This design was run with a modified .lib file in place of the original IHP SG13G2 PDK's. Gate delays, capacitances and power were changed (see the excerpt below), so these are not the results of the original IHP SG13G2. The PDK's .lef, .gds and wire RC files are unchanged.

`src/rtl/acc_stack_rf.sv`:
```
// Accumulator plus BAK stack for the TIS-100 execution node: signed saturating
// WRITE/ADD/SUB/NEG on ACC, SAV/SWP/POP against a DEPTH-entry stack, err/sat pulses.
module acc_stack_rf #(
  parameter int WIDTH   = 11,
  parameter int DEPTH   = 4,
  parameter int SAT_MAX = 999
) (
  input  logic                       clk,
  input  logic                       nrst,
  input  logic                       op_valid,
  input  logic [2:0]                 op,
  input  logic signed [WIDTH-1:0]    operand,
  output logic signed [WIDTH-1:0]    acc,
  output logic signed [WIDTH-1:0]    bak,
  output logic [$clog2(DEPTH+1)-1:0] count,
  output logic                       full,
  output logic                       empty,
  output logic                       err,
  output logic                       sat
);

  localparam int CW = $clog2(DEPTH+1);
  localparam logic signed [WIDTH:0] POS_LIM = (WIDTH+1)'(SAT_MAX);
  localparam logic signed [WIDTH:0] NEG_LIM = -POS_LIM;

  typedef enum logic [2:0] {
    OP_NOP   = 3'd0,
    OP_WRITE = 3'd1,
    OP_ADD   = 3'd2,
    OP_SUB   = 3'd3,
    OP_NEG   = 3'd4,
    OP_SAV   = 3'd5,
    OP_SWP   = 3'd6,
    OP_POP   = 3'd7
  } op_e;

  // Top of stack lives in stk[0]; push/pop shift the whole array so no pointer indexing is needed.
  logic signed [WIDTH-1:0] stk [DEPTH];

  logic signed [WIDTH:0]   acc_ext, opd_ext, sum_ext, dif_ext;
  logic signed [WIDTH-1:0] wr_val, add_val, sub_val;
  logic                    wr_sat, add_sat, sub_sat;
  op_e                     cur_op;

  function automatic logic [WIDTH:0] clamp(input logic signed [WIDTH:0] x);
    logic signed [WIDTH:0] y;
    logic                  s;
    s = 1'b1;
    if (x > POS_LIM)      y = POS_LIM;
    else if (x < NEG_LIM) y = NEG_LIM;
    else begin
      y = x;
      s = 1'b0;
    end
    return {s, y[WIDTH-1:0]};
  endfunction

  always_comb begin
    cur_op  = op_e'(op);
    acc_ext = {acc[WIDTH-1], acc};
    opd_ext = {operand[WIDTH-1], operand};
    sum_ext = acc_ext + opd_ext;
    dif_ext = acc_ext - opd_ext;
    {wr_sat,  wr_val}  = clamp(opd_ext);
    {add_sat, add_val} = clamp(sum_ext);
    {sub_sat, sub_val} = clamp(dif_ext);
  end

  assign full  = (count == CW'(DEPTH));
  assign empty = (count == '0);
  assign bak   = empty ? '0 : stk[0];

  always_ff @(posedge clk or negedge nrst) begin
    if (!nrst) begin
      acc   <= '0;
      count <= '0;
      err   <= 1'b0;
      sat   <= 1'b0;
      for (int unsigned i = 0; i < DEPTH; i++) stk[i] <= '0;
    end else begin
      err <= 1'b0;
      sat <= 1'b0;
      if (op_valid) begin
        unique case (cur_op)
          OP_WRITE: begin
            acc <= wr_val;
            sat <= wr_sat;
          end
          OP_ADD: begin
            acc <= add_val;
            sat <= add_sat;
          end
          OP_SUB: begin
            acc <= sub_val;
            sat <= sub_sat;
          end
          OP_NEG: acc <= -acc;
          OP_SAV: begin
            if (full) err <= 1'b1;
            else begin
              for (int unsigned i = DEPTH - 1; i > 0; i--) stk[i] <= stk[i-1];
              stk[0] <= acc;
              count  <= count + 1'b1;
            end
          end
          OP_SWP: begin
            // Empty stack: bak reads 0, so the same exchange also covers the implicit push.
            acc    <= bak;
            stk[0] <= acc;
            if (empty) count <= CW'(1);
          end
          OP_POP: begin
            if (empty) err <= 1'b1;
            else begin
              acc <= stk[0];
              for (int unsigned i = 0; i + 1 < DEPTH; i++) stk[i] <= stk[i+1];
              count <= count - 1'b1;
            end
          end
          default: ;
        endcase
      end
    end
  end

endmodule

```
`config.mk`:
```
export PLATFORM = ihp-sg13g2
export DESIGN_NAME = acc_stack_rf
export DESIGN_NICKNAME = d
export VERILOG_FILES = /design/src/rtl/acc_stack_rf.sv
export SDC_FILE = /design/constraint.sdc
export NUM_CORES = 1
export LEC_CHECK = 0
export BUFFER_PORTS_ARGS = -buffer_cell sg13g2_buf_2
export CORE_UTILIZATION = 50
export CTS_CLUSTER_DIAMETER = 50
export CTS_CLUSTER_SIZE = 4
export DETAILED_ROUTE_END_ITERATION = 7
export LIB_FILES = /design/modified/sg13g2_stdcell_typ_1p20V_25C.lib
export PLACE_DENSITY = 0.7
export SYNTH_ARGS = -nofsm -noshare
export SYNTH_HDL_FRONTEND = slang
export SYNTH_SLANG_ARGS = --single-unit
```
`constraint.sdc`:
```
create_clock -name clk -period 3.7 [get_ports clk]
set_input_delay 0.37 -clock clk [delete_from_list [all_inputs] [get_ports clk]]
set_output_delay 0.37 -clock clk [all_outputs]
set_load 0.01 [all_outputs]
```
`ihp-sg13g2_excerpts/config.mk`:
```
# Excerpt of ihp-sg13g2/config.mk
# The design's config.mk overrides what is set with ?=.
export DONT_USE_CELLS += \
sg13g2_lgcp_1 \
sg13g2_sighold \
sg13g2_slgcp_1 \
sg13g2_dfrbp_2
export IO_PLACER_V ?= Metal2
export IO_PLACER_H ?= Metal3
export CORE_MARGIN ?= 17.5
export PLACE_DENSITY ?= 0.65
export MIN_ROUTING_LAYER    ?= Metal2
export MAX_ROUTING_LAYER    ?= Metal5
```
`ihp-sg13g2_excerpts/tech.lef`:
```
# Excerpt of ihp-sg13g2/lef/sg13g2_tech.lef
LAYER Metal2
  TYPE ROUTING ;
  DIRECTION VERTICAL ;
  PITCH 0.48 ;
  WIDTH 0.20 ;
END Metal2
LAYER Metal3
  TYPE ROUTING ;
  DIRECTION HORIZONTAL ;
  PITCH 0.42 ;
  WIDTH 0.20 ;
END Metal3
LAYER Metal4
  TYPE ROUTING ;
  DIRECTION VERTICAL ;
  PITCH 0.48 ;
  WIDTH 0.20 ;
END Metal4
LAYER Metal5
  TYPE ROUTING ;
  DIRECTION HORIZONTAL ;
  PITCH 0.42 ;
  WIDTH 0.20 ;
END Metal5
# Excerpt of ihp-sg13g2/lef/sg13g2_stdcell.lef
SITE CoreSite
  CLASS CORE ;
  SIZE 0.48 BY 3.78 ;
END CoreSite
```
`ihp-sg13g2_excerpts/setRC.tcl`:
```
# Excerpt of ihp-sg13g2/setRC.tcl
# kohm/um and pF/um, for estimates until the routed wires are extracted.
set_layer_rc -layer Metal2 -resistance 2.53519E-03 -capacitance 1.69121E-04
set_layer_rc -layer Metal3 -resistance 1.54329E-03 -capacitance 1.82832E-04
set_layer_rc -layer Metal4 -resistance 6.31424E-04 -capacitance 1.66454E-04
set_layer_rc -layer Metal5 -resistance 6.84051E-04 -capacitance 8.57431E-05
set_wire_rc -signal -resistance 2.07259E-03 -capacitance 1.73072E-04
set_wire_rc -clock -resistance 2.48603E-03 -capacitance 1.44812E-04
```
`ihp-sg13g2_excerpts/modified/cells.lib`:
```
/* modified .lib (not the original values) */
/* Excerpt of the modified library that the flow read. Cells: for some kinds of gate, the type with
   the most instances after synthesis of the first run. It also covers part of the worst setup path
   after synthesis of the first run. Delay tables are given for some arcs of that path, cut to the
   rows and columns near its slews and loads. Of an arc's conditions, only those that set its delay
   on the path are kept. Further tables are examples, with their first few index points only.
   Everything else is left out. */
/* /design/modified/sg13g2_stdcell_typ_1p20V_25C.lib (modified) */
library (sg13g2_stdcell_typ_1p20V_25C) {
  delay_model : table_lookup;
  capacitive_load_unit (1,pf);
  leakage_power_unit : "1pW";
  time_unit : "1ns";
  voltage_unit : "1V";
  nom_voltage : 1.2;
  power_lut_template (POWER_7x7ds1) {
    variable_1 : input_transition_time;
    variable_2 : total_output_net_capacitance;
  }
  lu_table_template (TIMING_DELAY_7x7ds1) {
    variable_1 : input_net_transition;
    variable_2 : total_output_net_capacitance;
  }
  power_lut_template (passive_POWER_7x1ds1) {
    variable_1 : input_transition_time;
  }
  cell (sg13g2_a21oi_1) {
    area : 9.072;
    cell_leakage_power : 103.029;
    pin (Y) {
      direction : "output";
      function : "!((A1*A2)+B1)";
      internal_power () {
        related_pin : "B1";
        rise_power (POWER_7x7ds1) {
          index_1 ("0.0186, 0.0966, 0.174");
          index_2 ("0.001, 0.0234, 0.039");
          values ( \
            "0.00242526, 0.00290915, 0.00286451", \
            "0.00236097, 0.00264001, 0.00269195", \
            "0.00252751, 0.00255723, 0.00262158" \
          );
        }
      }
    }
    pin (A1) {
      direction : "input";
      capacitance : 0.00262211;
    }
    pin (A2) {
      direction : "input";
      capacitance : 0.00265306;
    }
    pin (B1) {
      direction : "input";
      capacitance : 0.00250411;
    }
  }
  cell (sg13g2_a221oi_1) {
    area : 14.5152;
    pin (Y) {
      direction : "output";
      function : "!((A1*A2)+(B1*B2)+C1)";
      timing () {
        related_pin : "B1";
        timing_sense : negative_unate;
        timing_type : combinational;
        when : "(A1 * !A2 * B2 * !C1)";
        cell_rise (TIMING_DELAY_7x7ds1) {
          index_1 ("0.0186, 0.0966");
          index_2 ("0.001, 0.0234");
          values ( \
            "0.0687136, 0.213287", \
            "0.0879156, 0.234684" \
          );
        }
      }
    }
    pin (A1) {
      direction : "input";
      capacitance : 0.0025809;
    }
    pin (A2) {
      direction : "input";
      capacitance : 0.00261215;
    }
    pin (B1) {
      direction : "input";
      capacitance : 0.00254434;
    }
    pin (B2) {
      direction : "input";
      capacitance : 0.00262791;
    }
    pin (C1) {
      direction : "input";
      capacitance : 0.00248463;
    }
  }
  cell (sg13g2_and2_1) {
    area : 9.072;
    cell_leakage_power : 213.296;
    pin (X) {
      direction : "output";
      function : "(A*B)";
    }
    pin (A) {
      direction : "input";
      capacitance : 0.00213575;
    }
    pin (B) {
      direction : "input";
      capacitance : 0.00213034;
    }
  }
  cell (sg13g2_and4_1) {
    area : 14.5152;
    pin (X) {
      direction : "output";
      function : "(A*B*C*D)";
      timing () {
        related_pin : "B";
        timing_sense : positive_unate;
        timing_type : combinational;
        cell_fall (TIMING_DELAY_7x7ds1) {
          index_1 ("0.0186, 0.0966");
          index_2 ("0.001, 0.0234, 0.039");
          values ( \
            "0.0517703, 0.095028, 0.121241", \
            "0.0798983, 0.123922, 0.15028" \
          );
        }
      }
    }
    pin (A) {
      direction : "input";
      capacitance : 0.00199061;
    }
    pin (B) {
      direction : "input";
      capacitance : 0.00209646;
    }
    pin (C) {
      direction : "input";
      capacitance : 0.0020926;
    }
    pin (D) {
      direction : "input";
      capacitance : 0.00209929;
    }
  }
  cell (sg13g2_buf_1) {
    area : 7.2576;
    cell_leakage_power : 198.571;
    pin (X) {
      direction : "output";
      function : "A";
    }
    pin (A) {
      direction : "input";
      capacitance : 0.00192388;
    }
  }
  cell (sg13g2_buf_4) {
    area : 14.5152;
    pin (X) {
      direction : "output";
      function : "A";
      timing () {
        related_pin : "A";
        timing_sense : positive_unate;
        timing_type : combinational;
        cell_fall (TIMING_DELAY_7x7ds1) {
          index_1 ("0.0186, 0.0966");
          index_2 ("0.001, 0.0936, 0.156");
          values ( \
            "0.0412134, 0.0835864, 0.106959", \
            "0.0658978, 0.108936, 0.132413" \
          );
        }
      }
    }
    pin (A) {
      direction : "input";
      capacitance : 0.00314683;
    }
  }
  cell (sg13g2_dfrbpq_1) {
    area : 48.9888;
    cell_leakage_power : 622.83;
    pin (Q) {
      direction : "output";
      function : "IQ";
      timing () {
        related_pin : "CLK";
        timing_sense : non_unate;
        timing_type : rising_edge;
        cell_rise (TIMING_DELAY_7x7ds1) {
          index_1 ("0.0186, 0.0966");
          index_2 ("0.001, 0.0234, 0.039");
          values ( \
            "0.112545, 0.15952, 0.190708", \
            "0.139596, 0.186985, 0.218256" \
          );
        }
      }
    }
    pin (CLK) {
      direction : "input";
      capacitance : 0.00285277;
      internal_power () {
        rise_power (passive_POWER_7x1ds1) {
          index_1 ("0.0186, 0.0966, 0.174");
          values ( \
            "0.0122619, 0.0118332, 0.0118625" \
          );
        }
      }
    }
    pin (D) {
      direction : "input";
      capacitance : 0.00146221;
    }
    pin (RESET_B) {
      direction : "input";
      capacitance : 0.00523926;
    }
    ff (IQ,IQN) {
      clear : "RESET_B'";
      clocked_on : "CLK";
      next_state : "D";
    }
  }
  cell (sg13g2_inv_1) {
    area : 5.4432;
    cell_leakage_power : 52.9227;
    pin (Y) {
      direction : "output";
      function : "!(A)";
      timing () {
        related_pin : "A";
        timing_sense : negative_unate;
        timing_type : combinational;
        cell_rise (TIMING_DELAY_7x7ds1) {
          index_1 ("0.0186, 0.0966");
          index_2 ("0.001, 0.0234, 0.039");
          values ( \
            "0.0170687, 0.0704644, 0.106354", \
            "0.0330617, 0.105725, 0.143044" \
          );
        }
      }
    }
    pin (A) {
      direction : "input";
      capacitance : 0.00278143;
    }
  }
  cell (sg13g2_mux2_1) {
    area : 18.144;
    cell_leakage_power : 204.461;
    pin (X) {
      direction : "output";
      function : "(!S*A0)+(S*A1)";
      timing () {
        related_pin : "A0";
        timing_sense : positive_unate;
        timing_type : combinational;
        cell_rise (TIMING_DELAY_7x7ds1) {
          index_1 ("0.0186, 0.0966, 0.174");
          index_2 ("0.001, 0.0234");
          values ( \
            "0.0629876, 0.119291", \
            "0.0913016, 0.14787", \
            "0.110569, 0.16785" \
          );
        }
      }
    }
    pin (A0) {
      direction : "input";
      capacitance : 0.00347569;
    }
    pin (A1) {
      direction : "input";
      capacitance : 0.00360576;
    }
    pin (S) {
      direction : "input";
      capacitance : 0.00631289;
    }
  }
  cell (sg13g2_nand2_1) {
    area : 7.2576;
    cell_leakage_power : 136.493;
    pin (Y) {
      direction : "output";
      function : "!(A*B)";
    }
    pin (A) {
      direction : "input";
      capacitance : 0.00349198;
    }
    pin (B) {
      direction : "input";
      capacitance : 0.00360353;
    }
  }
  cell (sg13g2_nand3_1) {
    area : 9.072;
    pin (Y) {
      direction : "output";
      function : "!(A*B*C)";
      timing () {
        related_pin : "B";
        timing_sense : negative_unate;
        timing_type : combinational;
        cell_fall (TIMING_DELAY_7x7ds1) {
          index_1 ("0.0186, 0.0966, 0.174, 0.3294");
          index_2 ("0.001, 0.0234");
          values ( \
            "0.0415855, 0.147142", \
            "0.0618547, 0.173991", \
            "0.0752208, 0.198597", \
            "0.0932428, 0.240651" \
          );
        }
      }
    }
    pin (A) {
      direction : "input";
      capacitance : 0.00348452;
    }
    pin (B) {
      direction : "input";
      capacitance : 0.00364148;
    }
    pin (C) {
      direction : "input";
      capacitance : 0.0036048;
    }
  }
  cell (sg13g2_nor2_1) {
    area : 7.2576;
    cell_leakage_power : 116.093;
    pin (Y) {
      direction : "output";
      function : "!(A+B)";
      internal_power () {
        related_pin : "B";
        rise_power (POWER_7x7ds1) {
          index_1 ("0.0186, 0.0966, 0.174");
          index_2 ("0.001, 0.0234, 0.039");
          values ( \
            "0.00259791, 0.00308382, 0.00308673", \
            "0.00250089, 0.00278923, 0.00283054", \
            "0.0026801, 0.00276351, 0.00278565" \
          );
        }
      }
    }
    pin (A) {
      direction : "input";
      capacitance : 0.0035576;
    }
    pin (B) {
      direction : "input";
      capacitance : 0.0034153;
    }
  }
  cell (sg13g2_nor2b_1) {
    area : 9.072;
    pin (Y) {
      direction : "output";
      function : "!(A+!B_N)";
      timing () {
        related_pin : "A";
        timing_sense : negative_unate;
        timing_type : combinational;
        cell_fall (TIMING_DELAY_7x7ds1) {
          index_1 ("0.0186, 0.0966, 0.174");
          index_2 ("0.001, 0.0234, 0.039");
          values ( \
            "0.0146495, 0.0493874, 0.0725014", \
            "0.0288631, 0.080258, 0.10538", \
            "0.0365025, 0.103281, 0.132776" \
          );
        }
      }
    }
    pin (A) {
      direction : "input";
      capacitance : 0.00342047;
    }
    pin (B_N) {
      direction : "input";
      capacitance : 0.00265114;
    }
  }
  cell (sg13g2_o21ai_1) {
    area : 9.072;
    cell_leakage_power : 125.374;
    pin (Y) {
      direction : "output";
      function : "!((A1+A2)*B1)";
      timing () {
        related_pin : "A1";
        timing_sense : negative_unate;
        timing_type : combinational;
        cell_rise (TIMING_DELAY_7x7ds1) {
          index_1 ("0.0186, 0.0966, 0.174");
          index_2 ("0.001, 0.0234");
          values ( \
            "0.0394365, 0.13194", \
            "0.0562555, 0.151059", \
            "0.0671916, 0.167421" \
          );
        }
      }
    }
    pin (A1) {
      direction : "input";
      capacitance : 0.00300068;
    }
    pin (A2) {
      direction : "input";
      capacitance : 0.00297313;
    }
    pin (B1) {
      direction : "input";
      capacitance : 0.00285657;
    }
  }
  cell (sg13g2_or2_1) {
    area : 9.072;
    cell_leakage_power : 122.938;
    pin (X) {
      direction : "output";
      function : "(A+B)";
    }
    pin (A) {
      direction : "input";
      capacitance : 0.00244406;
    }
    pin (B) {
      direction : "input";
      capacitance : 0.00227415;
    }
  }
  cell (sg13g2_or3_1) {
    area : 12.7008;
    pin (X) {
      direction : "output";
      function : "(A+B+C)";
      timing () {
        related_pin : "A";
        timing_sense : positive_unate;
        timing_type : combinational;
        cell_rise (TIMING_DELAY_7x7ds1) {
          index_1 ("0.0186, 0.0966");
          index_2 ("0.001, 0.0234, 0.039");
          values ( \
            "0.0697209, 0.142773, 0.18998", \
            "0.113877, 0.187355, 0.234519" \
          );
        }
      }
    }
    pin (A) {
      direction : "input";
      capacitance : 0.00256829;
    }
    pin (B) {
      direction : "input";
      capacitance : 0.00250235;
    }
    pin (C) {
      direction : "input";
      capacitance : 0.00237905;
    }
  }
  cell (sg13g2_xnor2_1) {
    area : 14.5152;
    cell_leakage_power : 220.087;
    pin (Y) {
      direction : "output";
      function : "!(A^B)";
      timing () {
        related_pin : "A";
        timing_sense : non_unate;
        timing_type : combinational;
        cell_rise (TIMING_DELAY_7x7ds1) {
          index_1 ("0.0186, 0.0966, 0.174, 0.3294");
          index_2 ("0.001, 0.0234");
          values ( \
            "0.0375333, 0.128626", \
            "0.0565371, 0.150822", \
            "0.0683426, 0.169993", \
            "0.0840972, 0.203903" \
          );
        }
      }
    }
    pin (A) {
      direction : "input";
      capacitance : 0.00489096;
    }
    pin (B) {
      direction : "input";
      capacitance : 0.00442683;
    }
  }
}
```
The following results are with the modified .lib, not the original.
* Yosys cells after proc, flatten, opt, wreduce, memory -nomap -nowiden *
Cells that the tools add are included.

word-level totals
  register bits after elaboration = 60
  output and inout bits = 29
  word-level logic and storage cells = 69

cells by class
  add/subtract/negate cells = 5
  $lt $le $gt $ge = 6
  equality and inequality tests = 11
  muxes and demuxes = 29
  bitwise logic cells = 1
  reductions and logical operators = 9

operators by type and width
  kind                    number
  $mux W11                8
  $pmux W11 S6            1
  $mux W44                1
  $pmux W22 S2            1
  $mux W33                1
  $pmux W11 S3            1
  $gt A12 B11 Y1 const B  2
  $lt A12 B11 Y1 const B  2
  $eq A3 B3 Y1 const B    5
  $add A11 B11 Y12        1
  $sub A11 B11 Y12        1
  $gt A11 B11 Y1 const B  1
  $lt A11 B11 Y1 const B  1
  $neg A11 Y11            1
  $mux W1                 10
  $mux W3                 3
  $pmux W3 S3             1
  $reduce_and A4 Y1       2
  $eq A3 B2 Y1 const B    2
  $ne A2 B2 Y1 const B    3
  $reduce_and A3 Y1       2
  $reduce_bool A6 Y1      1
  $reduce_and A5 Y1       1
  $add A3 B1 Y3 const B   1
  other kinds (8)         8

* Longest topological paths before layout *
Gate-level depths: netlist of the first run.

  depth after elaboration = 6
  gate-level depth with buffers = 16

* Least setup slack after synthesis of the first run *
OpenSTA, ideal clock, no wires.

  path kind = in2reg
  start point = input port operand[2]
  end point = register acc[8]
  library setup time = 88 ps
  arrival time = 1652 ps
  slack = 1960 ps
  stages = 13
  path buffers = 2
  cell sequence = buf_2 -> nor2b_1 -> nor3_2 -> or3_1 -> nand4_1 -> xnor2_1 -> nand3_1 -> or4_2 -> and4_1 -> buf_4 -> a21o_1 -> a221oi_1 -> a22oi_1

between the ends
  longest elaborated chain between the ends = 5
  elaborated cells on any way between the ends = 15
  classes of those cells = 2 x add/sub; 6 x order compare; 7 x mux

RTL lines
  what                                                  line    source
  start, declared                                       12      input logic signed [WIDTH-1:0] operand,
  $sub A11 B11 Y12 or $add A11 B11 Y12 (tied branches)  63, 62
  $lt A12 B11 Y1                                        50      else if (x < NEG_LIM) y = NEG_LIM;
  $mux W11                                              50
  $mux W11                                              49      if (x > POS_LIM) y = POS_LIM;
  $pmux W11 S6 (*)                                      84      unique case (cur_op)
  end signal, assigned                                  86      acc <= wr_val;
  end signal, assigned                                  90      acc <= add_val;
  end signal, assigned                                  94      acc <= sub_val;
  end, declared                                         13      output logic signed [WIDTH-1:0] acc,

Every way passes the cells marked *; elsewhere a longest branch is shown, timed or not.
A chain may end at the register's enable or synchronous reset.

* Worst setup path in the final report of the first run *
  start point = input port operand[0]
  end point = register acc[8]

The elaborated chain is that of the path after synthesis.

* Cells and area after synthesis of the first run, for the excerpt's cell types *
instances and area
  cell type         number  area of all instances (um2)
  nor2_1            85      616.9
  a21oi_1           70      635.0
  dfrbpq_1          60      2939.3
  buf_1             51      370.1
  nand2_1           43      312.1
  o21ai_1           40      362.9
  xnor2_1           25      362.9
  nor2b_1           25      226.8
  inv_1             25      136.1
  a221oi_1          19      275.8
  and2_1            17      154.2
  nand3_1           17      154.2
  mux2_1            15      272.2
  or2_1             13      117.9
  and4_1            7       101.6
  or3_1             5       63.5
  buf_4             1       14.5
  other types (17)  194     2205.9
  total             712     9322.0

* Worst setup path after synthesis of the first run, arc by arc *
OpenSTA, ideal clock, no wires.

start of the path
  path kind = in2reg
  arrival at the input port = 0.3700 ns

arcs
  cell type  timing arc  edges         input slew (ns)  fanout  output load (pF)  arc delay (ns)  output arrival (ns)
  buf_2      A to X      rise to rise  0.0000           10      0.0326            0.0629          0.4329
  nor2b_1    A to Y      rise to fall  0.0502           2       0.0091            0.0355          0.4683
  nor3_2     B to Y      fall to rise  0.0285           4       0.0153            0.0884          0.5568
  or3_1      A to X      rise to rise  0.0902           1       0.0038            0.1194          0.6762
  nand4_1    C to Y      rise to fall  0.0323           4       0.0128            0.1387          0.8149
  xnor2_1    A to Y      fall to rise  0.1365           5       0.0174            0.1342          0.9491
  nand3_1    B to Y      rise to fall  0.1257           4       0.0092            0.1098          1.0589
  or4_2      C to X      fall to fall  0.0885           4       0.0112            0.2790          1.3378
  and4_1     B to X      fall to fall  0.0712           1       0.0030            0.0746          1.4125
  buf_4      A to X      fall to fall  0.0184           4       0.0106            0.0455          1.4580
  a21o_1     A2 to X     fall to fall  0.0154           1       0.0026            0.0747          1.5327
  a221oi_1   B1 to Y     fall to rise  0.0190           1       0.0027            0.0796          1.6124
  a22oi_1    B2 to Y     rise to fall  0.0747           1       0.0015            0.0396          1.6520

at the end point
  arrival time = 1.6520 ns
  required time = 3.6117 ns
  slack = 1.9598 ns

The following results are with the modified .lib, not the original.
==> summary.md, run 1 <==
| Metric | Value |
|---|---|
| Run status | `complete, but fails checks` |
| Failing checks | `fanout limit` |
| Synth cell types | `34` |
| First-pass GRT wire length | `about 34 mm` |
| Die Height | `about 170 µm` |
| Largest family of logic cells by synthesized area | `simple AND/OR/NAND/NOR gates` |
| Hold Path Class | `flip-flop to flip-flop` |
| Slowest Stage Delay on Critical Path | `320 ps` |
| CTS tree | `built` |
| Rel. slew slack | `about 85%` |
| Nature of the critical path endpoint | `flip-flop` |
| TNS Setup | `0 ps` |
| Metal4 Wirelength | `approximately 1.1 mm` |
| Gpl congestion | `0.5447` |
| Max-cap violations | `0` |
| Worst-margin pin slew | `377.9 ps` |
| Share of layout cells above drive strength 1 | `9.444%` |
| Peak supply drop | `about 5.5 mV` |
| Vias in the first global route | `approximately 5300` |
| P per Cell Area | `about 410 nW/µm²` |
| Max-fanout violation count | `1` |
| Syn avg cell area | `13.10 µm²` |
| Num ports | `46` |
| Arrival @ worst endpoint | `2100 ps` |
| Final Hold Fails | `0` |
| Design Power | `4.092 mW` |
| Nets | `788` |
| Wire length per cell | `27.26 µm` |
| Static Leakage | `772.9 nW` |
| Mapped Nets | `729` |
| R2r setup slk | `1760 ps` |
| CTS Root Cell | `buf_4` |
| Final Cycle Share | `54.12%` |
| # clock sinks | `60` |
| Rows | `35` |
| Cells after synthesis | `712` |
| ANT cells | `0` |
| Metal2 capacity usage during global routing | `around 25%` |
| Simple-Gate Fraction of Synth Area | `between 20% and 30%` |
| Setup violators final | `0` |
| Seq. cell area | `between 2000 and 3000 µm²` |
| Worst Skew | `10.71 ps` |
| CP cell instances | `buf_2 -> nand2b_2 -> a221oi_1 -> or3_1 -> nand4_1 -> a221oi_1 -> o21ai_1 -> or4_2 -> and4_1 -> a21o_1 -> a221oi_1 -> a22oi_1` |
| Grt total ovfl | `0` |
| Critical Path RT | `3800 ps` |
| Most Crowded Layer GR | `Metal2` |
| Detailed-route DRC error count | `0` |
| Vias/cell | `7.102` |
| Fin crit period | `2003 ps` |
| Mapped Area | `9324 µm²` |
| Complex-gate fraction of the synthesized area | `22.18%` |
| Clock Pin Slew Worst Setup and Hold Paths | `around 20 ps` |
| Floorplan core area | `17970 µm²` |
| Synth-to-layout area growth | `7.531%` |
| Inserted Clock Buffers | `17` |
| Register area share after synthesis | `between 30% and 40%` |
| Post-CTS Hold Buffers | `0` |
| Routed Metal2 length | `between 10 and 15 mm` |
| Final WL | `21.08 mm` |
| Max-slew violations | `0` |
| GR Layer Usage Metal4 | `0.3559%` |
| Full die area | `29430 µm²` |
| CP max stage cell | `a221oi_1` |
| Post_cts resized | `0` |
| Metal3 routed WL | `9.032 mm` |
| Final Util | `55.79%` |
| Post-synthesis xor/xnor area fraction | `5.450%` |
| GRT Overall Usage | `under 10%` |
| Crit Path Class | `input pin to flip-flop` |
| Mux contribution to synthesized area | `between 2 and 3%` |
| Multi-input logic area | `5621 µm²` |
| CP max FO | `6` |
| Pin count of the biggest net entering global routing | `17` |
| Via Count | `5490` |
| Port buffer count | `45` |
| Initial Utilization | `about 52%` |
| DP Cell Count | `between 700 and 800` |
| DP Wirelength | `16.80 mm` |
| Die width | `171.6 µm` |
| H-tree Lvls | `4` |
| # fillers | `about 1000` |
| Syn. warnings | `1` |
| Metal3 usage | `between 10% and 20%` |
| DR iter-0 viols | `435` |
| F_max | `499.3 MHz` |
| RSZ-0062 raised after global routing | `false` |
| Initial antenna violation count | `0` |
| CTS max path bufs | `2` |
| Tap Cells | `0` |
| Post-route insts no fill | `773` |
| Most frequent cell on the critical path | `a221oi_1` |
| Worst-Skew Late Latency | `200 ps` |
| Number of detailed-route iterations in the first pass | `4` |
| #FFs+latches synth | `60` |
| Setup bufs post-CTS | `0` |
| CP Launch Type | `input pin` |
| DRT antenna net count | `0` |
==> critical path, delay by kind of cell <==
kind / cells / cell delay (ps)
buf+inv: 1 / 50
simple gates: 5 / 800
compound gates: 6 / 890
==> cell usage in the layout (no fill, tap or decap), types with 2 or more instances in the layout <==
cell,instances
nor2_1,85
a21oi_1,70
buf_1,65
dfrbpq_1,60
a22oi_1,59
buf_2,45
nand2_1,43
o21ai_1,40
nor3_1,29
nor2b_1,25
inv_1,25
xnor2_1,25
nand4_1,23
a221oi_1,19
nand3_1,17
and2_1,17
buf_8,16
mux2_1,15
nand2b_1,13
or2_1,13
a21o_1,11
xor2_1,10
nand3b_1,8
and3_1,7
nor4_1,7
and4_1,7
or3_1,5
buf_4,5
or4_2,3
nor3_2,2
or4_1,2
==> Yosys cell counts, drive strengths merged <==
cell    number  area share (%)
dfrbpq      60              32
nand2b      14             1.4
nand3b       8             1.1
o21ai       40             3.9
and3         7            0.95
or4          5            0.84
nand2       43             3.3
buf         70             6.7
or3          5            0.68
a21oi       71             7.0
a22oi       59             6.9
and2        17             1.7
and4         7             1.1
a221oi      19             3.0
xor2        10             1.6
nand3       17             1.7
xnor2       25             3.9
a21o        11             1.5
nor4         7            0.82
nor2b       25             2.4
nor3        31             3.2
inv         25             1.5
nand4       23             2.7
or2         13             1.3
mux2        15             2.9
nor2        85             6.6
==> per-stage QoR <==
stage	area, µm²	hold WS, ps	setup WS, ps
after CTS	10030	212.2	1762
after detailed placement	9576	209.7	1573
after global placement	9576	206.8	1682
after floorplan	9324	198.2	1960
final	10030	210.3	1697
after global routing	10030	219.7	1557
==> layout make-up <==
type / instances / area share (%)
Timing Repair Buffer: 110 / 8.777
Inverter: 25 / 1.357
Multi-Input combinational cell: 557 / 56.06
Sequential cell: 60 / 29.32
Clock buffer: 21 / 4.488
==> registers in the layout, indices dropped and copies added, names as in the netlist <==
name   cells
acc       11
count      3
err        1
sat        1
stk       44
==> final timing paths <==
path	start	endpoint	cells past startpoint
min in group asynchronous	nrst	stk[7]	1
worst max register to register	acc[0]	acc[8]	11
worst max-delay path	operand[0]	acc[8]	12
max in group asynchronous	nrst	count[1]	6
worst min register to register	stk[27]	stk[27]	2
worst min-delay path	stk[27]	stk[27]	2
==> report_power, final <==
group / total (mW) / switching, mW / internal (mW)
Clock: 0.907 / 0.184 / 0.722
Combinational: 1.67 / 0.820 / 0.848
Sequential: 1.52 / 0.167 / 1.35
Total: 4.09 / 1.17 / 2.92
==> layer usage <==
layer	share of wire, %	vias up
Metal3	43	221
Metal4	5.3	4
Metal5	0.11	-
Metal1	-	2706
Metal2	52	2559
==> cell families (layout without fill, tap and decap cells) <==
group,Yosys count,after routing
XOR/XNOR,35,35
AND/OR/NAND/NOR,307,307
multiplexers,15,15
AO/OA/AOI/OAI,200,200
buffers and inverters,95,156
flip-flops,60,60
(Power assumes the default switching activity.)
==> run 2: changes to the inputs <==
ABC_AREA = 1   (was unset)
PLACE_DENSITY = 0.71   (was 0.7)
clock period = 2 ns   (was 3.7 ns; I/O delays follow)
The following results are with the modified .lib, not the original.
==> summary.md, run 2 <==
| Metric | Value |
|---|---|
| Post-route insts no fill | `651` |
| Worst Skew | `slightly below 3 ps` |
| Worst-margin pin slew | `289.4 ps` |
| Syn. warnings | `1` |
| Cells after synthesis | `579` |
| Gpl congestion | `0.5434` |
| Run status | `complete, but fails checks` |
| Failing checks | `fanout limit` |
| Setup violators final | `0` |
| Final WL | `approximately 16 mm` |
| Top reg by flops | `stk` |
| Floorplan core area | `~15000 µm²` |
| Nature of the critical path endpoint | `flip-flop` |
| Register area share after synthesis | `39.18%` |
| #FFs+latches synth | `60` |
| Share of layout cells above drive strength 1 | `12.75%` |
| GRT Overall Usage | `9.334%` |
| Final Util | `56.88%` |
| Number of detailed-route iterations in the first pass | `4` |
| ANT cells | `0` |
| Post-CTS Hold Buffers | `0` |
| Top cell type's share of synthesized area | `39.18%` |
| Vias/cell | `6.395` |
| P per Cell Area | `757.8 nW/µm²` |
| Setup bufs post-CTS | `0` |
| Top post-synthesis cells by area | `dfrbpq_1 (39%), nor2_1 (12%), a21oi_1 (8.3%), a22oi_1 (5.2%), inv_1 (4.8%)` |
| Arrival @ worst endpoint | `around 1700 ps` |
| Critical Path RT | `2100 ps` |
| RSZ-0062 raised after global routing | `false` |
| First-pass GRT wire length | `26.56 mm` |
| Max-fanout violation count | `1` |
| Die width | `157.5 µm` |
| Peak supply drop | `6.942 mV` |
| Mapped Nets | `596` |
| DP Wirelength | `13.42 mm` |
| # clock sinks | `60` |
| Worst Hold Margin | `141.4 ps` |
| Initial Utilization | `50.89%` |
| Inserted Clock Buffers | `17` |
| Nets | `666` |
| Vias in the first global route | `4113` |
| Post_cts resized | `0` |
| Mapped Area | `7504 µm²` |
| Hold Path Class | `input pin to flip-flop` |
| Top Registers | `stk: 44 flops, acc: 11 flops, count: 3 flops` |
| H-tree Lvls | `4` |
| Max reg flops | `44` |
| Static Leakage | `between 600 and 700 nW` |
| Wire length per cell | `roughly 25 µm` |
| Fin crit period | `approximately 1600 ps` |
| R2r setup slk | `about 390 ps` |
| Die Height | `about 160 µm` |
| DRT antenna net count | `0` |
| Tap Cells | `0` |
| TNS Setup | `0 ps` |
| Max-slew violations | `0` |
| Yosys top cell by area | `dfrbpq_1` |
| Full die area | `24810 µm²` |
| Initial antenna violation count | `0` |
| Clock Pin Slew Worst Setup and Hold Paths | `20 ps` |
| Most frequent cells in the layout | `nor2_1 (124), a21oi_1 (69), inv_1 (66)` |
| Port buffer count | `45` |
| DP Cell Count | `between 600 and 700` |
| Max-cap violations | `0` |
| Rows | `32` |
| Via Count | `~4200` |
| Synth-to-layout area growth | `11.77%` |
| CP Launch Type | `flip-flop` |
| Final Cycle Share | `80.63%` |
| Most common cell after layout, fill and taps aside | `nor2_1` |
| Syn avg cell area | `between 10 and 15 µm²` |
| DR iter-0 viols | `258` |
| Top-count cell post-synth | `nor2_1` |
| Detailed-route DRC error count | `0` |
| Synth Flop Type | `dfrbpq_1` |
| Pin count of the biggest net entering global routing | `17` |
| Grt total ovfl | `0` |
| Final Hold Fails | `0` |
| CTS tree | `built` |
| CTS max path bufs | `2` |
| Crit Path Class | `flip-flop to flip-flop` |
| Rel. slew slack | `about 90%` |
| Worst-Skew Late Latency | `around 190 ps` |
| Most common library cells after synthesis | `nor2_1 (124), a21oi_1 (69), inv_1 (66)` |
| CP max FO | `5` |
| Synth cell types | `29` |
| CTS Root Cell | `buf_4` |
| Num ports | `46` |
| F_max | `620.2 MHz` |
==> run 2: cell count changes in the layout (fill, tap and decap cells not counted), sizes merged, moves of 17 or more <==
cell / delta
a22oi: -23
a221oi: -17
nor2: +42
inv: +43
buf: -31
nand4: -22
==> run 2: cell families (layout without fill, tap and decap cells) <==
family / after synthesis / after routing / synth area share [%]
compound gates: 146 / 146 / 19.01
xor+xnor: 31 / 31 / 5.997
flops: 60 / 60 / 39.18
simple gates: 235 / 235 / 25.17
mux: 11 / 11 / 2.660
buf+inv: 96 / 168 / 7.980
==> run 2: final cells by class <==
type,count,area (µm²)
clock buffer,21,450.0
fill,836,6359
inverter,68,377.4
multi-input combinational,423,3966
sequential,60,2939
timing repair buffer,79,655.0
==> run 2: worst paths after layout <==
path,to,cells after the start,startpoint
min in group asynchronous,acc[0],1,nrst
worst max-delay path,acc[8],17,acc[1]
worst min register to register,count[2],1,count[2]
worst min-delay path,sat,3,op_valid
max in group asynchronous,stk[23],4,nrst
worst max register to register,acc[8],17,acc[1]
==> run 2: per-stage QoR <==
stage / cell area (µm²) / setup WS (ps) / power [mW]
2_1_floorplan: 7504 / 692.3 / 4.009
3_3_place_gp: 7938 / 399.1 / 4.608
3_5_place_dp: 7938 / 351.1 / 4.660
4_1_cts: 8388 / 435.2 / 6.355
5_1_grt: 8388 / 261.5 / 6.674
6_report: 8388 / 387.5 / 6.357
==> run 2: routing by layer <==
metal	track usage, %	up-vias	share of wire, %	wire length [µm]
Metal1	-	2115	-	-
Metal2	21.49	1916	48	7893
Metal3	16.24	124	48	7962
Metal4	0	8	3.1	517
Metal5	0.1164	-	0.60	99
==> run 2: worst max-delay path, cell delays in order, from the launching register on <==
cell and delay [ps]:
dfrbpq_1 150, xor2_1 160, inv_2 50, o21ai_1 90
a21oi_2 60, o21ai_1 90, a21oi_2 80, o21ai_1 120
a21oi_2 80, nor2_2 40, xor2_1 120, nor2_1 60
o21ai_1 150, nor2_2 60, inv_4 40, nand2_2 40
nor3_2 70, a21oi_1 50
==> run 2: power breakdown <==
part           internal (mW)  total, mW  switching [mW]
clock                   1.34       1.68           0.345
combinational          0.978       1.97           0.991
sequential              2.43       2.71           0.272
==> run 3: changes to the inputs <==
clock period = 1.5 ns   (was 2 ns; I/O delays follow)
The following results are with the modified .lib, not the original.
==> summary.md, run 3 (synthesis results as in run 2) <==
| Metric | Value |
|---|---|
| Worst Skew | `around 6.2 ps` |
| Static Leakage | `~590 nW` |
| Grt total ovfl | `0` |
| Final Util | `59.92%` |
| Most frequent cell on the critical path | `buf_1` |
| Critical Path RT | `approximately 1600 ps` |
| Inserted Clock Buffers | `17` |
| Critical path launch point | `acc[1]` |
| Number of detailed-route iterations in the first pass | `5` |
| CTS tree | `built` |
| Slowest Stage Delay on Critical Path | `140 ps` |
| Final Cycle Share | `a little over nine tenths` |
| CP top delay family | `compound AO/OA/AOI/OAI gates` |
| Max-cap violations | `0` |
| Run status | `complete, but fails checks` |
| Gpl congestion | `0.5572` |
| DR iter-0 viols | `approximately 350` |
| Most common cell after layout, fill and taps aside | `nor2_1` |
| Num ports | `46` |
| Failing checks | `fanout limit` |
| CP cell instances | `xor2_1 -> inv_2 -> o21ai_1 -> a21oi_2 -> o21ai_1 -> a21oi_2 -> o21ai_1 -> buf_1 -> xnor2_1 -> buf_1 -> buf_1 -> buf_1 -> buf_1 -> buf_1 -> buf_1 -> buf_1 -> buf_1 -> inv_1 -> a21oi_1 -> o21ai_1 -> nor2b_1 -> nor2b_1` |
| Hold Path Class | `input pin to flip-flop` |
| Peak supply drop | `approximately 19 mV` |
| Detailed-route DRC error count | `0` |
| Crit Reg-Reg Endpoint | `acc[7]` |
| Arrival @ worst endpoint | `1570 ps` |
| F_max | `688.2 MHz` |
| Post-CTS Hold Buffers | `0` |
| Tap Cells | `0` |
| Design Power | `between 8 and 9 mW` |
| GRT Overall Usage | `under 10%` |
| Port buffer count | `45` |
| # fillers | `805` |
| ANT cells | `0` |
| Die width | `157.5 µm` |
| Nature of the critical path endpoint | `flip-flop` |
| CP max stage cell | `dfrbpq_2` |
| Die Height | `157.5 µm` |
| Final WL | `17.64 mm` |
| # clock sinks | `60` |
| Clock Pin Slew Worst Setup and Hold Paths | `20 ps` |
| Max reg flops | `44` |
| Reg-to-reg startpoint | `acc[1]` |
| Worst-Skew Late Latency | `approximately 200 ps` |
| Post-route cell area | `8836 µm²` |
| DRT antenna net count | `0` |
| Nets | `716` |
| Floorplan core area | `around 15000 µm²` |
| Initial Utilization | `50.89%` |
| RSZ-0062 raised after global routing | `true` |
| Via Count | `4473` |
| Worst-margin pin slew | `about 350 ps` |
| H-tree Lvls | `4` |
| Top reg by flops | `stk` |
| Wire length per cell | `25.17 µm` |
| Setup violators final | `0` |
| Pin count of the biggest net entering global routing | `17` |
| CP Buf/Inv Count | `11` |
| Hold Crit Start | `op_valid` |
| CTS max path bufs | `2` |
| FF-to-FF path depth | `22` |
| Fin crit period | `1453 ps` |
| Max-slew violations | `0` |
| Top Registers | `stk: 44 flops, acc: 11 flops, count: 3 flops` |
| TNS Setup | `0 ps` |
| Final Hold Fails | `0` |
| Crit Path Class | `flip-flop to flip-flop` |
| Rel. slew slack | `a little under nine tenths` |
| Most frequent cells in the layout | `nor2_1 (122), buf_1 (72), a21oi_1 (65)` |
| P per Cell Area | `1018 nW/µm²` |
| DP Wirelength | `13.65 mm` |
| CTS Root Cell | `buf_4` |
| Worst Hold Margin | `88.97 ps` |
| Max-fanout violation count | `1` |
| CP max FO | `3` |
| Share of layout cells above drive strength 1 | `between 10% and 20%` |
| Hold EP | `sat` |
| First-pass GRT wire length | `about 27 mm` |
| Rows | `32` |
| Synth-to-layout area growth | `17.75%` |
| CP Launch Type | `flip-flop` |
| Vias in the first global route | `4309` |
| Initial antenna violation count | `0` |
| R2r setup slk | `50 ps` |
| Vias/cell | `6.381` |
| Hold Path Depth | `3` |
| Dpl cell area | `8078 µm²` |
| Full die area | `between 20000 and 25000 µm²` |
-- run 3: cell types whose count changed in the layout (fill, tap and decap cells not counted), sizes merged --
cell | previous run | this run
buf | 100 | 150
-- run 3: final cells by class --
type / count / area (µm²) / share of cell area (%)
Clock buffer: 21 / 450.0 / 5.092
Inverter: 68 / 384.7 / 4.353
Multi-Input combinational cell: 423 / 4003 / 45.30
Sequential cell: 60 / 2945 / 33.33
Timing Repair Buffer: 129 / 1054 / 11.93
-- run 3: timing repair --
item	4_1_cts	5_1_grt
setup buffers	1	31
gates resized for setup	1	18
pin swaps	1	21
setup endpoints to repair	9	12
-- run 3: routing by layer --
| metal | wire length (µm) | vias up | global-route usage (%) |
|---|---|---|---|
| Metal2 | 8174 | 2057 | 23.02 |
| Metal4 | 1091 | 2 | 0.4061 |
| Metal1 | - | 2213 | - |
| Metal3 | 8374 | 201 | 16.26 |
| Metal5 | 2 | - | 0 |
-- run 3: power breakdown --
group	switching (mW)	internal, mW
clock	0.469	1.78
sequential	0.338	3.25
combinational	1.49	1.67
total	2.30	6.70
-- run 3: worst max path at each step --
stage | to | depth (start not counted)
2_1_floorplan | acc[2] | 18
3_3_place_gp | acc[9] | 17
3_5_place_dp | acc[0] | 17
4_1_cts | acc[0] | 18
5_1_grt | acc[7] | 22
6_report | acc[7] | 22
-- run 3: per-stage QoR --
stage	setup slack (ps)	std cells
3_3_place_gp	-16.24	648
2_1_floorplan	192.3	579
3_5_place_dp	-32.22	648
6_report	47.03	701
5_1_grt	-51.19	701
4_1_cts	18.55	670
-- run 3: worst min-delay path: stages --
cell	delay [ps]
buf_2	50
inv_1	40
a21oi_1	20
